[src/rtl/video_expand_24to30_pkg.sv]
// Shared video constants and the 8->10 bit channel expansion used by the
// capture-to-processing width expander.
package video_expand_24to30_pkg;

   localparam int IN_CH_W  = 8;
   localparam int OUT_CH_W = 10;
   localparam int CNT_W    = 12;

   // MSB replication keeps full-scale white at full scale (8'hFF -> 10'h3FF).
   function automatic logic [OUT_CH_W-1:0] expand_ch(input logic [IN_CH_W-1:0] x);
      return {x, x[IN_CH_W-1 -: (OUT_CH_W - IN_CH_W)]};
   endfunction

endpackage

[src/rtl/video_expand_24to30_skid_buf.sv]
// Generic 2-entry AXI4-Stream skid buffer; the input ready is a flop so there
// is no combinational path from downstream ready back to upstream.
module axis_skid_buf #(
   parameter int DATA_W = 34
) (
   input  logic              clk,
   input  logic              rstn,
   input  logic [DATA_W-1:0] s_data,
   input  logic              s_valid,
   output logic              s_ready,
   output logic [DATA_W-1:0] m_data,
   output logic              m_valid,
   input  logic              m_ready
);

   logic [DATA_W-1:0] main_q, main_nxt, skid_q, skid_nxt;
   logic              main_vld_q, main_vld_nxt, skid_vld_q, skid_vld_nxt;
   logic              accept, xfer;

   assign accept = s_valid && s_ready;
   assign xfer   = main_vld_q && m_ready;

   always_comb begin
      main_nxt     = main_q;
      main_vld_nxt = main_vld_q;
      skid_nxt     = skid_q;
      skid_vld_nxt = skid_vld_q;
      if (skid_vld_q) begin
         // s_ready is low here, so no accept can collide with the refill.
         if (xfer) begin
            main_nxt     = skid_q;
            skid_vld_nxt = 1'b0;
         end
      end else if (accept) begin
         if (!main_vld_q || xfer) begin
            main_nxt     = s_data;
            main_vld_nxt = 1'b1;
         end else begin
            skid_nxt     = s_data;
            skid_vld_nxt = 1'b1;
         end
      end else if (xfer) begin
         main_vld_nxt = 1'b0;
      end
   end

   always_ff @(posedge clk or negedge rstn) begin
      if (!rstn) begin
         main_q     <= '0;
         main_vld_q <= 1'b0;
         skid_q     <= '0;
         skid_vld_q <= 1'b0;
         s_ready    <= 1'b0;
      end else begin
         main_q     <= main_nxt;
         main_vld_q <= main_vld_nxt;
         skid_q     <= skid_nxt;
         skid_vld_q <= skid_vld_nxt;
         // Track the next skid state so ready drops on the edge the skid fills.
         s_ready    <= !skid_vld_nxt;
      end
   end

   assign m_data  = main_q;
   assign m_valid = main_vld_q;

endmodule

[src/rtl/video_expand_24to30.sv]
// 24-bit RGB to 30-bit (in 32) RGB AXI4-Stream expander with skid-buffered
// handshake, line/frame geometry checking and a frame counter.
module video_expand_24to30
   import video_expand_24to30_pkg::*;
#(
   parameter int H_ACTIVE = 1280,
   parameter int V_ACTIVE = 720
) (
   input  logic        clk,
   input  logic        rstn,
   input  logic [23:0] s_axis_video_tdata,
   input  logic        s_axis_video_tvalid,
   input  logic        s_axis_video_tuser,
   input  logic        s_axis_video_tlast,
   output logic        s_axis_video_tready,
   output logic [31:0] m_axis_video_tdata,
   output logic        m_axis_video_tvalid,
   output logic        m_axis_video_tuser,
   output logic        m_axis_video_tlast,
   input  logic        m_axis_video_tready,
   input  logic        err_clr,
   output logic        line_err,
   output logic        frame_err,
   output logic [15:0] frame_cnt
);

   localparam int                 PAYLOAD_W = 34;
   localparam logic [CNT_W-1:0]   H_BEATS   = CNT_W'(H_ACTIVE);
   localparam logic [CNT_W-1:0]   V_LINES   = CNT_W'(V_ACTIVE);

   logic [PAYLOAD_W-1:0] in_payload, out_payload;
   logic                 accept;
   logic [CNT_W-1:0]     px_cnt, px_nxt, px_base, px_inc;
   logic [CNT_W-1:0]     line_cnt, line_nxt, line_base;
   logic                 seen_sof, line_err_set, frame_err_set;

   assign in_payload = {s_axis_video_tuser, s_axis_video_tlast, 2'b00,
                        expand_ch(s_axis_video_tdata[23:16]),
                        expand_ch(s_axis_video_tdata[15:8]),
                        expand_ch(s_axis_video_tdata[7:0])};

   axis_skid_buf #(.DATA_W(PAYLOAD_W)) u_skid (
      .clk     (clk),
      .rstn    (rstn),
      .s_data  (in_payload),
      .s_valid (s_axis_video_tvalid),
      .s_ready (s_axis_video_tready),
      .m_data  (out_payload),
      .m_valid (m_axis_video_tvalid),
      .m_ready (m_axis_video_tready)
   );

   assign m_axis_video_tuser = out_payload[33];
   assign m_axis_video_tlast = out_payload[32];
   assign m_axis_video_tdata = out_payload[31:0];

   assign accept = s_axis_video_tvalid && s_axis_video_tready;

   // Geometry checker: an SOF beat restarts both counters and counts as beat 1.
   always_comb begin
      px_nxt        = px_cnt;
      line_nxt      = line_cnt;
      px_base       = px_cnt;
      line_base     = line_cnt;
      line_err_set  = 1'b0;
      frame_err_set = 1'b0;
      if (accept && s_axis_video_tuser) begin
         px_base   = '0;
         line_base = '0;
         if (px_cnt != '0) line_err_set = 1'b1;
         if (seen_sof && line_cnt != V_LINES) frame_err_set = 1'b1;
      end
      px_inc = px_base + CNT_W'(1);
      if (accept) begin
         px_nxt   = px_inc;
         line_nxt = line_base;
         if (s_axis_video_tlast) begin
            if (px_inc != H_BEATS) line_err_set = 1'b1;
            px_nxt   = '0;
            line_nxt = line_base + CNT_W'(1);
         end
      end
   end

   always_ff @(posedge clk or negedge rstn) begin
      if (!rstn) begin
         px_cnt    <= '0;
         line_cnt  <= '0;
         seen_sof  <= 1'b0;
         frame_cnt <= '0;
         line_err  <= 1'b0;
         frame_err <= 1'b0;
      end else begin
         px_cnt   <= px_nxt;
         line_cnt <= line_nxt;
         if (accept && s_axis_video_tuser) begin
            seen_sof  <= 1'b1;
            frame_cnt <= frame_cnt + 16'd1;
         end
         // A fresh error wins over a simultaneous clear.
         if (line_err_set)  line_err <= 1'b1;
         else if (err_clr)  line_err <= 1'b0;
         if (frame_err_set) frame_err <= 1'b1;
         else if (err_clr)  frame_err <= 1'b0;
      end
   end

endmodule

[config.mk]
export PLATFORM = ihp-sg13g2
export DESIGN_NAME = video_expand_24to30
export DESIGN_NICKNAME = d
export VERILOG_FILES = /design/src/rtl/video_expand_24to30_pkg.sv /design/src/rtl/video_expand_24to30_skid_buf.sv /design/src/rtl/video_expand_24to30.sv
export SDC_FILE = /design/constraint.sdc
export NUM_CORES = 1
export LEC_CHECK = 0
export ABC_AREA = 0
export BUFFER_PORTS_ARGS = -buffer_cell sg13g2_buf_4
export CAP_MARGIN = 0
export CORE_ASPECT_RATIO = 1.5
export CORE_MARGIN = 20
export CORE_UTILIZATION = 60
export DETAILED_ROUTE_END_ITERATION = 12
export GPL_TIMING_DRIVEN = 0
export PLACE_DENSITY = 0.85
export SLEW_MARGIN = 20
export SYNTH_ARGS = -nofsm -noshare
export SYNTH_HDL_FRONTEND = slang
export SYNTH_SLANG_ARGS = --single-unit
[constraint.sdc]
create_clock -name clk -period 1.9 [get_ports clk]
set_clock_uncertainty 0.05 [all_clocks]
set_input_delay 0.19 -clock clk [delete_from_list [all_inputs] [get_ports clk]]
set_output_delay 0.19 -clock clk [all_outputs]
set_load 0.05 [all_outputs]
# Word-level counts from Yosys, hierarchy flattened
# Index checks and enable logic that the tools add are counted.
# totals
ff_bits,112
elab_cells,61
in_bits,31
output_inout_bits,54
# classes
n_addsub,3
eq_ne,4
muxes,25
reduce_logical,16
bitwise_logic,2
# ops
op,count
2-to-1 mux 34 bit,4
2-to-1 mux 12 bit,4
adder 12 x 1 -> 12 bit (second input constant),2
2-to-1 mux 1 bit,17
adder 16 x 1 -> 16 bit (second input constant),1
inequality test 12 x 10 -> 1 bit (second input constant),1
inequality test 12 x 11 -> 1 bit (second input constant),1
nonzero test 12 bit,1
nonzero test 2 bit,5
AND reduction 3 bit,3
logical AND 1 bit,4
zero test 1 bit,2
inequality test 2 x 1 -> 1 bit (second input constant),1
inequality test 2 bit (second input constant),1
NOT 1 bit,2
logical OR 1 bit,1

# Depth between registers and ports, before layout
# Gate-level depths: netlist of the first run.
# logic_depth
depth_word,9
ltp_mapped,7
depth_no_buf,4

# Hierarchy
# A second synthesis of the first run with hierarchy kept.
# hier_totals
cells_unflattened,438
hier_area_um2,9877.5
# by_module_without_submodules
module,cells_per_inst,instances,area_each_um2,seq_area_each_um2
axis_skid_buf,196,1,5722.6,3478.2
video_expand_24to30,242,1,4154.9,2106.5

# Worst setup path before layout of the first run
# OpenSTA, ideal clock, no wires.
# synth_timing
kind,register -> register
start,register u_skid.s_ready
end,register u_skid.skid_q[12]
t_arrival_ns,1.171
path_stages_with_launch,8
slack_ns,0.561
setup_ns,0.118
path_cell_list,dfrbpq_1 and2_1 buf_1 and2_1 nand3_1 buf_2 buf_2 mux2_1
# synth_between
elab_chain_len,2
# synth_lines
element,line_no,source
"start, declared",video_expand_24to30_skid_buf.sv:10,"output logic s_ready,"
"start signal, assigned",video_expand_24to30_skid_buf.sv:60,s_ready <= !skid_vld_nxt;
logical AND 1 bit,video_expand_24to30_skid_buf.sv:20,assign accept = s_valid && s_ready;
AND reduction 3 bit (no source line),-,
"end signal, assigned",video_expand_24to30_skid_buf.sv:57,skid_q <= skid_nxt;
"end, declared",video_expand_24to30_skid_buf.sv:16,"logic [DATA_W-1:0] main_q, main_nxt, skid_q, skid_nxt;"
# Every way passes these cells.
# A chain may end at the register's enable or synchronous reset.

# Worst setup path in the final report of the first run
# layout_timing
start,register u_skid.s_ready
end,register u_skid.skid_q[33]
# The elaborated chain is that of the path after synthesis.

==> key figures, run 1 <==
Status
  – Status: finished with violations
  – Failing checks: fanout limit

Global routing
  – Largest net degree at the start of global routing: 17
  – First-pass GRT wire length: 27400 um
  – Antenna violations before repair: 0
  – Total gr overflow: 0
  – GR Util All Layers: 9.87%
  – Vias in the first global route: 3962

Die
  – Die W: 137 um
  – Top-Level Pins: 85
  – Row count: 37
  – Full die area: 0.0253 mm^2
  – Chip height: 185 um
  – Initial cell density of the core: 62.5%
  – Tap cells: 0
  – Core footprint: 0.0135 mm^2

Placement
  – Pre-CTS WS: 0.357 ns
  – DP HPWL: 13800 um
  – DP Area: 0.00990 mm^2
  – Placed Cells: 585
  – GP Congestion: 0.493
  – # port buffers: 81

Synthesis
  – Area leader, netlist: dfrbpq_1
  – Area share of the largest cell type after synthesis: 57.0%
  – Most frequent cells after synthesis: 98 x dfrbpq_1, 62 x a21oi_1, 37 x nor2_1
  – Post-synthesis sequential area ratio: 57.0%
  – Synth area leaders: dfrbpq_1 57%, a21oi_1 6.7%, mux2_1 6.5%
  – Post-Syn Area: 0.00843 mm^2
  – Top_reg_cell synth: dfrbpq_1
  – Synthesized area per cell: 18.2 um^2
  – Yosys warns: 1
  – Yosys reg bits: 98
  – Count leader, synth: dfrbpq_1
  – Synth Instances: 463
  – Post-synthesis cell type count: 27

Setup path
  – Critical Path AT: 1.68 ns
  – Element type at the critical path end: flip-flop
  – CP max FO: 8
  – CP Launch Type: flip-flop
  – Critical path type: reg2reg
  – Worst Path Required: 2.03 ns

Power
  – P_leak: 0.263 uW
  – Final Total Pwr: 8580 uW
  – Pwr per Cell Area: 798 mW/mm^2
  – VDD IR max: 0.00696 V

Clock network
  – Hold_buf cts: 1
  – Clk root buf: buf_8
  – Post-CTS sizing: 0
  – Clock Latency Late Sink: 0.30 ns
  – CTS tree: built
  – CTS sink cnt: 98
  – H-tree depth: 4
  – CTS max path bufs: 2
  – CTS clock-pin slew for the worst setup and hold paths: 0.03 ns
  – Total CTS buffers: 17
  – Post-CTS Repair Setup Buffers: 0

Finish
  – Net count, final: 636
  – Area of the multi-input gates: 0.00323 mm^2
  – Share of cells above drive strength 1: 16.9%
  – Post-Layout Inst Area: 0.0107 mm^2
  – Post-route insts no fill: 617
  – Synthesis-to-finish area growth: 27.5%
  – Diode count: 0
  – Register area: 0.00480 mm^2
  – Fillers: 520

Timing
  – Max-fanout violation count: 1
  – Final setup fails: 0
  – Unrepaired setup endpoints after global routing: no
  – Post-route setup slack: 0.349 ns
  – Fmax: 645 MHz
  – Final min period: 1.55 ns
  – Relative slew slack: 84.4%
  – Tightest Pin Transition: 0.390 ns
  – Final Hold Viols: 0
  – Max Slew Vio Count: 0
  – Fin crit share: 81.6%
  – Setup TNS: 0 ns

Worst hold path
  – HP Class: in2reg

Routing
  – # DRC: 0
  – Vias/cell: 6.44
  – Wire per inst: 28.9 um
  – Total wire length: 17900 um
  – Final antenna-violating net count: 0
  – DRT iter0 DRCs: 308
  – First-pass DRT Iterations: 4
  – Routed vias: 3976

Job
  – Maxcap violations: 0
-- sequential cells by signal (all words and copies together) (netlist names) --
| signal | flops |
|---|---|
| u_skid.s_ready | 1 |
| u_skid.m_valid | 1 |
| seen_sof | 1 |
| frame_err | 1 |
| u_skid.m_data | 26 |
| frame_cnt | 16 |
| line_cnt | 12 |
| px_cnt | 12 |
| line_err | 1 |
| u_skid.skid_q | 26 |
| u_skid.skid_vld_q | 1 |
-- logic make-up (layout without fill, tap and decap cells) --
| group | Yosys count | after routing | synth area share, % |
|---|---|---|---|
| AOI/OAI and AO/OA | 102 | 102 | 11.5 |
| xor gates and xnor gates | 18 | 18 | 3.10 |
| buffers and inverters | 53 | 206 | 4.59 |
| DFF | 98 | 98 | 57.0 |
| muxes | 30 | 30 | 6.46 |
| other | 1 | 2 | 0.0861 |
| and+or+nand+nor | 161 | 161 | 17.4 |
-- area by class of cell --
cell class | count | area share [%]
plain buffers | 41 | 2.99
clock inverters | 14 | 0.709
tie cells | 2 | 0.135
clock buffers | 17 | 6.98
flip-flops and latches | 98 | 44.7
inverters | 12 | 0.608
multi-input cells | 311 | 30.1
repair buffers | 122 | 13.8
-- per-layer routing --
metal | vias up | wire (um) | track usage [%]
Metal1 | 1979 | - | -
Metal2 | 1848 | 10100 | 26.9
Metal3 | 147 | 7080 | 13.8
Metal4 | 2 | 707 | 0.183
Metal5 | - | 9 | 0
-- final timing paths --
check | startpoint | to | depth (start not counted) | slack [ns]
setup / recovery | u_skid.s_ready | u_skid.skid_q[33] | 8 | 0.35
hold / removal | s_axis_video_tdata[9] | u_skid.skid_q[13] | 2 | 0.04
setup reg to reg | u_skid.s_ready | u_skid.skid_q[33] | 8 | 0.35
hold reg to reg | frame_cnt[15] | frame_cnt[15] | 1 | 0.23
max in group asynchronous | rstn | line_cnt[8] | 4 | 0.98
min in group asynchronous | rstn | px_cnt[6] | 2 | 0.24
-- report_power, final --
group          internal (uW)  switching [uW]
clock network           1280             639
registers               3780             299
logic                   1000            1580
total                   6060            2520
-- critical path, stage by stage (launching register included) --
cell	delay, ns
dfrbpq_1	0.24
and2_1	0.11
buf_1	0.13
and2_1	0.13
nand3_1	0.08
buf_2	0.15
buf_2	0.12
buf_1	0.21
mux2_1	0.19
-- cells in the final DEF (no fill, tap or decap) --
cell type      instances
dfrbpq_1              98
buf_4                 81
buf_1                 76
a21oi_1               62
nor2_1                37
and2_1                32
mux2_1                30
o21ai_1               27
inv_1                 26
nand3_1               23
nand2_1               20
buf_16                16
xnor2_1               14
nand4_1               13
nor4_1                12
a21o_1                 9
nor3_1                 7
and4_1                 5
xor2_1                 4
a22oi_1                4
buf_2                  4
nand2b_1               4
and3_1                 3
buf_8                  2
or2_1                  2
tielo                  2
or4_1                  1
nand3b_1               1
nor4_2                 1
dlygate4sd3_1          1
-- metrics by stage --
stage,utilization [%],hold WS [ns]
6_report,79.6,0.0397
5_1_grt,79.6,0.0121
4_1_cts,79.6,0.0186
3_5_place_dp,73.4,0.226
3_3_place_gp,71.2,0.224
2_1_floorplan,-,0.213
Power figures use the tool's default switching activity.
==> inputs of run 2 (changes only) <==
- CORE_UTILIZATION: 60 -> 51
- PLACE_DENSITY: 0.85 -> 0.76
- clock period: 1.9 -> 1.4 ns (I/O delays scaled with it)
==> run 2 against run 1 <==
  * The run still ends with fanout limit unresolved
  * Combinational power is 40% higher
  * Count of clock-buffer cells in the layout unchanged
  * Utilization fell by 8.8 points
  * Largest cell class unchanged
  * Highest routed layer is now Metal4
==> key figures, run 2 (synthesized netlist as in run 1, its figures left out) <==
Clock network
  – CTS max path bufs: 2 (unchanged)
  – CTS sink cnt: 98 (unchanged)
  – Total CTS buffers: 17 (unchanged)
  – Clk root buf: buf_8
  – CTS clock-pin slew for the worst setup and hold paths: 0.03 ns (about the same)
  – CTS tree: built
  – Clock Latency Late Sink: 0.29 ns (about the same)
  – H-tree depth: 4 (unchanged)

Die
  – Initial cell density of the core: 53.3% (-9.2 points)
  – Die W: 145 um (+6.0%)
  – Tap cells: 0 (unchanged)
  – Full die area: 0.0286 mm^2 (+13%)
  – Top-Level Pins: 85 (unchanged)
  – Chip height: 197 um (+6.6%)
  – Row count: 40 (+8.1%)
  – Core footprint: 0.0158 mm^2 (+17%)

Timing
  – Final min period: 1.33 ns (-0.222 ns)
  – Tightest Pin Transition: 0.336 ns (-0.0541 ns)
  – Fin crit share: 94.9% (+13 points)
  – Final Hold Viols: 0 (unchanged)
  – Max-fanout violation count: 1 (unchanged)
  – Relative slew slack: 86.6% (+2.2 points)
  – Fmax: 753 MHz (+17%)
  – Unrepaired setup endpoints after global routing: no
  – Final setup fails: 0 (unchanged)
  – Max Slew Vio Count: 0 (unchanged)

Routing
  – Metal3 WL: 7130 um (+0.76%)
  – Final antenna-violating net count: 0 (unchanged)
  – WL Metal4: 804 um (+14%)
  – Wire per inst: 28.2 um (-2.7%)
  – First-pass DRT Iterations: 4 (unchanged)
  – DRT iter0 DRCs: 234 (-24%)
  – Routed length on Metal2: 10200 um (+1.3%)
  – Routed vias: 4028 (+1.3%)
  – Vias/cell: 6.25 (-2.9%)
  – Total wire length: 18100 um (+1.6%)
  – # DRC: 0 (unchanged)

Finish
  – Net count, final: 663 (+4.2%)
  – Post-Layout Inst Area: 0.0112 mm^2 (+4.3%)
  – Share of cells above drive strength 1: 18.0% (+1.2 points)
  – Synthesis-to-finish area growth: 32.9%
  – Diode count: 0 (unchanged)
  – Post-route insts no fill: 644 (+4.4%)
  – Commonest non-fill, non-tap cell in the layout: dfrbpq_1
  – Most frequent cells in the layout: 97 x dfrbpq_1, 85 x buf_4, 69 x buf_1

Status
  – Failing checks: fanout limit
  – Status: finished with violations

Power
  – Pwr per Cell Area: 1050 mW/mm^2 (+31%)
  – VDD IR max: 0.0116 V (+66%)
  – P_leak: 0.387 uW (+47%)

Setup path
  – CP max-delay cell: dfrbpq_2
  – Critical Path AT: 1.45 ns (-0.23 ns)
  – CP Launch Type: flip-flop
  – Setup slack, reg-to-reg: 0.07 ns (-0.28 ns)
  – CP Cell Sequence: and2_1 > and2_1 > nand3_1 > buf_4 > buf_2 > buf_4 > mux2_1
  – Element type at the critical path end: flip-flop
  – Worst Path Required: 1.52 ns (-0.51 ns)
  – Critical path type: reg2reg
  – Largest stage delay, worst path: 0.22 ns (-0.02 ns)
  – CP max FO: 8 (unchanged)

Placement
  – GP Congestion: 0.569 (+15%)
  – # port buffers: 81 (unchanged)
  – DP HPWL: 13600 um (-1.1%)
  – DP Area: 0.00990 mm^2 (unchanged)
  – Placed Cells: 585 (unchanged)

Worst hold path
  – HP Class: in2reg

Global routing
  – First-pass GRT wire length: 28200 um (+3.1%)
  – Largest net degree at the start of global routing: 17 (unchanged)
  – Total gr overflow: 0 (unchanged)
  – Vias in the first global route: 4008 (+1.2%)
  – Antenna violations before repair: 0 (unchanged)
  – GR Util All Layers: 8.80% (-1.1 points)

Job
  – Maxcap violations: 0 (unchanged)
==> run 2: cell type report <==
cell class | count | area (um^2)
tie | 2 | 14.5
multi-input combinational | 311 | 3240
timing repair buffer | 150 | 1940
inverter | 12 | 65.3
fill | 679 | 4620
clock buffer | 17 | 749
clock inverter | 14 | 76.2
buffer | 40 | 321
sequential | 98 | 4800
==> run 2: power breakdown <==
part / internal, uW / switching [uW]
logic: 1430 / 2180
registers: 5130 / 414
clock network: 1740 / 853
total: 8300 / 3440
==> run 2: worst paths after layout <==
check | from | endpoint | depth (start not counted)
min reg2reg | frame_cnt[15] | frame_cnt[15] | 1
max reg2reg | u_skid.s_ready | u_skid.skid_q[27] | 7
min in group asynchronous | rstn | px_cnt[5] | 2
max | u_skid.s_ready | u_skid.skid_q[27] | 7
min | m_axis_video_tready | u_skid.s_ready | 3
max in group asynchronous | rstn | line_cnt[6] | 4
==> run 2: repair_timing <==
action	in CTS	in global routing
endpoints found under the setup margin	29	46
hold buffers	24	1
setup buffers	0	4
hold endpoints to repair	28	1
resized for setup	9	6
==> run 2: routing by layer <==
layer	global-route usage (%)	up-vias	share of wire [%]
Metal1	-	2034	-
Metal2	24.5	1875	56
Metal3	12.1	119	39
Metal4	0.211	0	4.4
Metal5	0	-	0
==> run 2: metrics by stage <==
stage	worst slack [ns]	TNS [ns]	utilization, %	hold slack [ns]	total power, uW
after floorplan	0.0608	0	-	0.171	7630
final	0.0712	0	70.8	0.0329	11700
after detailed placement	-0.175	-2.62	62.6	0.230	9040
after global routing	0.0103	0	70.8	0.0369	12200
after CTS	0.0139	0	70.5	0.00727	11700
after global placement	0.0403	0	60.7	0.224	8780
==> run 2: critical path, delay by kind of cell, from the launching register on <==
family	cells	cell delay (ns)
simple gates	3	0.42
mux	1	0.15
flops	1	0.22
buf+inv	3	0.38
==> inputs of run 3 (changes only) <==
- CELL_PAD_IN_SITES_DETAIL_PLACEMENT: default -> 1
- CELL_PAD_IN_SITES_GLOBAL_PLACEMENT: default -> 1
- CORE_UTILIZATION: 51 -> 41
==> run 3 against run 2 <==
  * The run still ends with fanout limit unresolved
  * Utilization is 14 points lower
  * Sequential power about the same
  * Combinational power up 3%
  * Worst hold slack got worse by 0.0035 ns
  * Sequential share of layout area shrank 0.28 points
  * Count of clock-buffer cells in the layout unchanged
  * Final cell count rose by 0.47%
==> key figures, run 3 (synthesized netlist as in run 1, its figures left out) <==
Die
  – Top-Level Pins: 85 (unchanged)
  – Core footprint: 0.0198 mm^2 (+25%)
  – Chip height: 216 um (+9.2%)
  – Initial cell density of the core: 42.5% (-11 points)
  – Row count: 45 (+13%)
  – Tap cells: 0 (unchanged)
  – Full die area: 0.0339 mm^2 (+18%)
  – Die W: 157 um (+8.4%)

Setup path
  – CP max-delay cell: dfrbpq_2
  – Critical Path AT: 1.45 ns (about the same)
  – FF-to-FF path depth: 7 (unchanged)
  – CP max FO: 8 (unchanged)
  – Cell family with most CP delay: simple AND/OR/NAND/NOR gates
  – Setup slack, reg-to-reg: 0.07 ns (about the same)
  – Element type at the critical path end: flip-flop
  – Critical path type: reg2reg
  – Worst Path Required: 1.52 ns (about the same)
  – CP Cell Sequence: and2_1 > and2_1 > nand3_1 > buf_4 > buf_2 > buf_4 > mux2_1
  – Largest stage delay, worst path: 0.23 ns (about the same)
  – Critical path buffers and inverters: 3 (unchanged)
  – Reg2reg start: u_skid.s_ready
  – R2r endpoint: u_skid.skid_q[26]
  – CP Launch Type: flip-flop

Routing
  – First-pass DRT Iterations: 4 (unchanged)
  – Total wire length: 20500 um (+13%)
  – Vias/cell: 6.30 (+0.67%)
  – Wire per inst: 31.7 um (+13%)
  – DRT iter0 DRCs: 216 (-7.7%)
  – # DRC: 0 (unchanged)
  – Routed vias: 4074 (+1.1%)
  – Final antenna-violating net count: 0 (unchanged)

Finish
  – Most frequent cells in the layout: 97 x dfrbpq_1, 91 x buf_4, 62 x buf_1, 62 x a21oi_1, 37 x nor2_1
  – Share of cells above drive strength 1: 19.5% (+1.5 points)
  – Net count, final: 666 (+0.45%)
  – Final core occ: 56.8% (-14 points)
  – Commonest non-fill, non-tap cell in the layout: dfrbpq_1
  – Diode count: 0 (unchanged)
  – Post-Layout Inst Area: 0.0113 mm^2 (+0.65%)
  – Post-route insts no fill: 647 (+0.47%)
  – Synthesis-to-finish area growth: 33.8%

Timing
  – Final setup fails: 0 (unchanged)
  – Tightest Pin Transition: 0.356 ns (+0.0203 ns)
  – Fmax: 753 MHz (+0.11%)
  – Max Slew Vio Count: 0 (unchanged)
  – Final min period: 1.33 ns (-0.00152 ns)
  – Final Hold Viols: 0 (unchanged)
  – Setup TNS: 0 ns (unchanged)
  – Max-fanout violation count: 1 (unchanged)
  – Relative slew slack: 85.8% (-0.81 points)
  – Fin crit share: 94.8% (-0.11 points)
  – WHS: 0.0294 ns (-0.00347 ns)

Global routing
  – Vias in the first global route: 4234 (+5.6%)
  – First-pass GRT wire length: 31100 um (+10%)
  – Metal3 usage: 10.8% (-1.3 points)
  – Largest net degree at the start of global routing: 17 (unchanged)
  – Most used routing layer: Metal2
  – GR Util All Layers: 8.31% (-0.49 points)
  – Metal2 Use GR: 23.7% (-0.77 points)
  – Antenna violations before repair: 0 (unchanged)
  – Total gr overflow: 0 (unchanged)
  – GR Metal4 Demand/Resource: 0.203% (-0.0082 points)

Power
  – P_sw: 3520 uW (+2.2%)
  – Clock power frac: 22.0% (about the same)
  – P_leak: 0.566 uW (+46%)
  – VDD IR max: 0.0119 V (+3.2%)
  – Combinational share of power: 31.2% (+0.5 points)
  – Internal power: 8360 uW (+0.71%)
  – Pwr per Cell Area: 1050 mW/mm^2 (+0.50%)
  – Net Sw Frac: 29.6% (+0.31 points)
  – Flop pwr share: 46.8% (-0.4 points)

Placement
  – DP Area: 0.00990 mm^2 (unchanged)
  – GP Congestion: 0.478 (-16%)
  – # port buffers: 81 (unchanged)
  – DP HPWL: 15500 um (+13%)
  – Placed Cells: 585 (unchanged)

Worst hold path
  – Hold Crit Endpoint: u_skid.s_ready
  – HP Start: m_axis_video_tready
  – HP Class: in2reg
  – Hold path depth: 3 (unchanged)

Clock network
  – H-tree depth: 4 (unchanged)
  – Total CTS buffers: 17 (unchanged)
  – Clk root buf: buf_8
  – CTS clock-pin slew for the worst setup and hold paths: 0.03 ns (about the same)
  – CTS max path bufs: 2 (unchanged)
  – CTS sink cnt: 98 (unchanged)
  – Clock Latency Late Sink: 0.30 ns (about the same)
  – CTS tree: built

Status
  – Status: finished with violations
  – Failing checks: fanout limit

Job
  – Maxcap violations: 0 (unchanged)
## run 3: cell count changes in the layout (fill, tap and decap cells not counted)
cell	change
buf_1	-7
buf_2	+4
buf_4	+6
## run 3: tightest hold or removal path: stages
cell and delay (ns):
buf_4 0.06, nand2_1 0.06, o21ai_1 0.07
## run 3: power by group through the flow
stage	clock (uW)	combinational, uW	sequential [uW]
floorplan	0	1400	6230
global placement	0	3310	5540
detailed placement	0	3560	5580
CTS	2650	3680	5560
global route	2750	4010	5640
finish	2610	3710	5560
## run 3: layout make-up
type | count | area (um^2)
buffer | 40 | 325
clock buffer | 17 | 749
clock inverter | 14 | 76.2
fill | 1242 | 8570
inverter | 12 | 65.3
multi-input combinational | 311 | 3240
sequential | 98 | 4800
tie | 2 | 14.5
timing repair buffer | 153 | 2000
## run 3: timing repair
item,CTS,global route
cloned,0,0
pin swaps,0,3
setup buffers,0,7
hold buffers,25,0
setup endpoints to repair,47,51
hold endpoints to repair,31,0
gates resized for setup,14,13
## run 3: how the worst max path moves through the flow
stage                            startpoint                 to  depth (start not counted)
after floorplan              u_skid.s_ready  u_skid.skid_q[12]                          7
after global placement       u_skid.s_ready  u_skid.skid_q[25]                          7
after detailed placement     u_skid.s_ready  u_skid.skid_q[26]                          8
after CTS                         px_cnt[0]         px_cnt[11]                          6
after global routing      u_skid.skid_vld_q  u_skid.m_data[15]                          9
final                        u_skid.s_ready  u_skid.skid_q[26]                          7
## run 3: stage by stage
| step | setup slack [ns] | power (uW) |
|---|---|---|
| 2_1_floorplan | 0.0608 | 7630 |
| 4_1_cts | 0.00612 | 11900 |
| 3_5_place_dp | -0.175 | 9140 |
| 3_3_place_gp | 0.0172 | 8850 |
| 5_1_grt | -0.00329 | 12400 |
| 6_report | 0.0727 | 11900 |
## run 3: metal layers
metal   part of all wire (%)  wire (um)
Metal5                  0.11         22
Metal4                   3.1        630
Metal3                    38       7730
Metal2                    59      12100
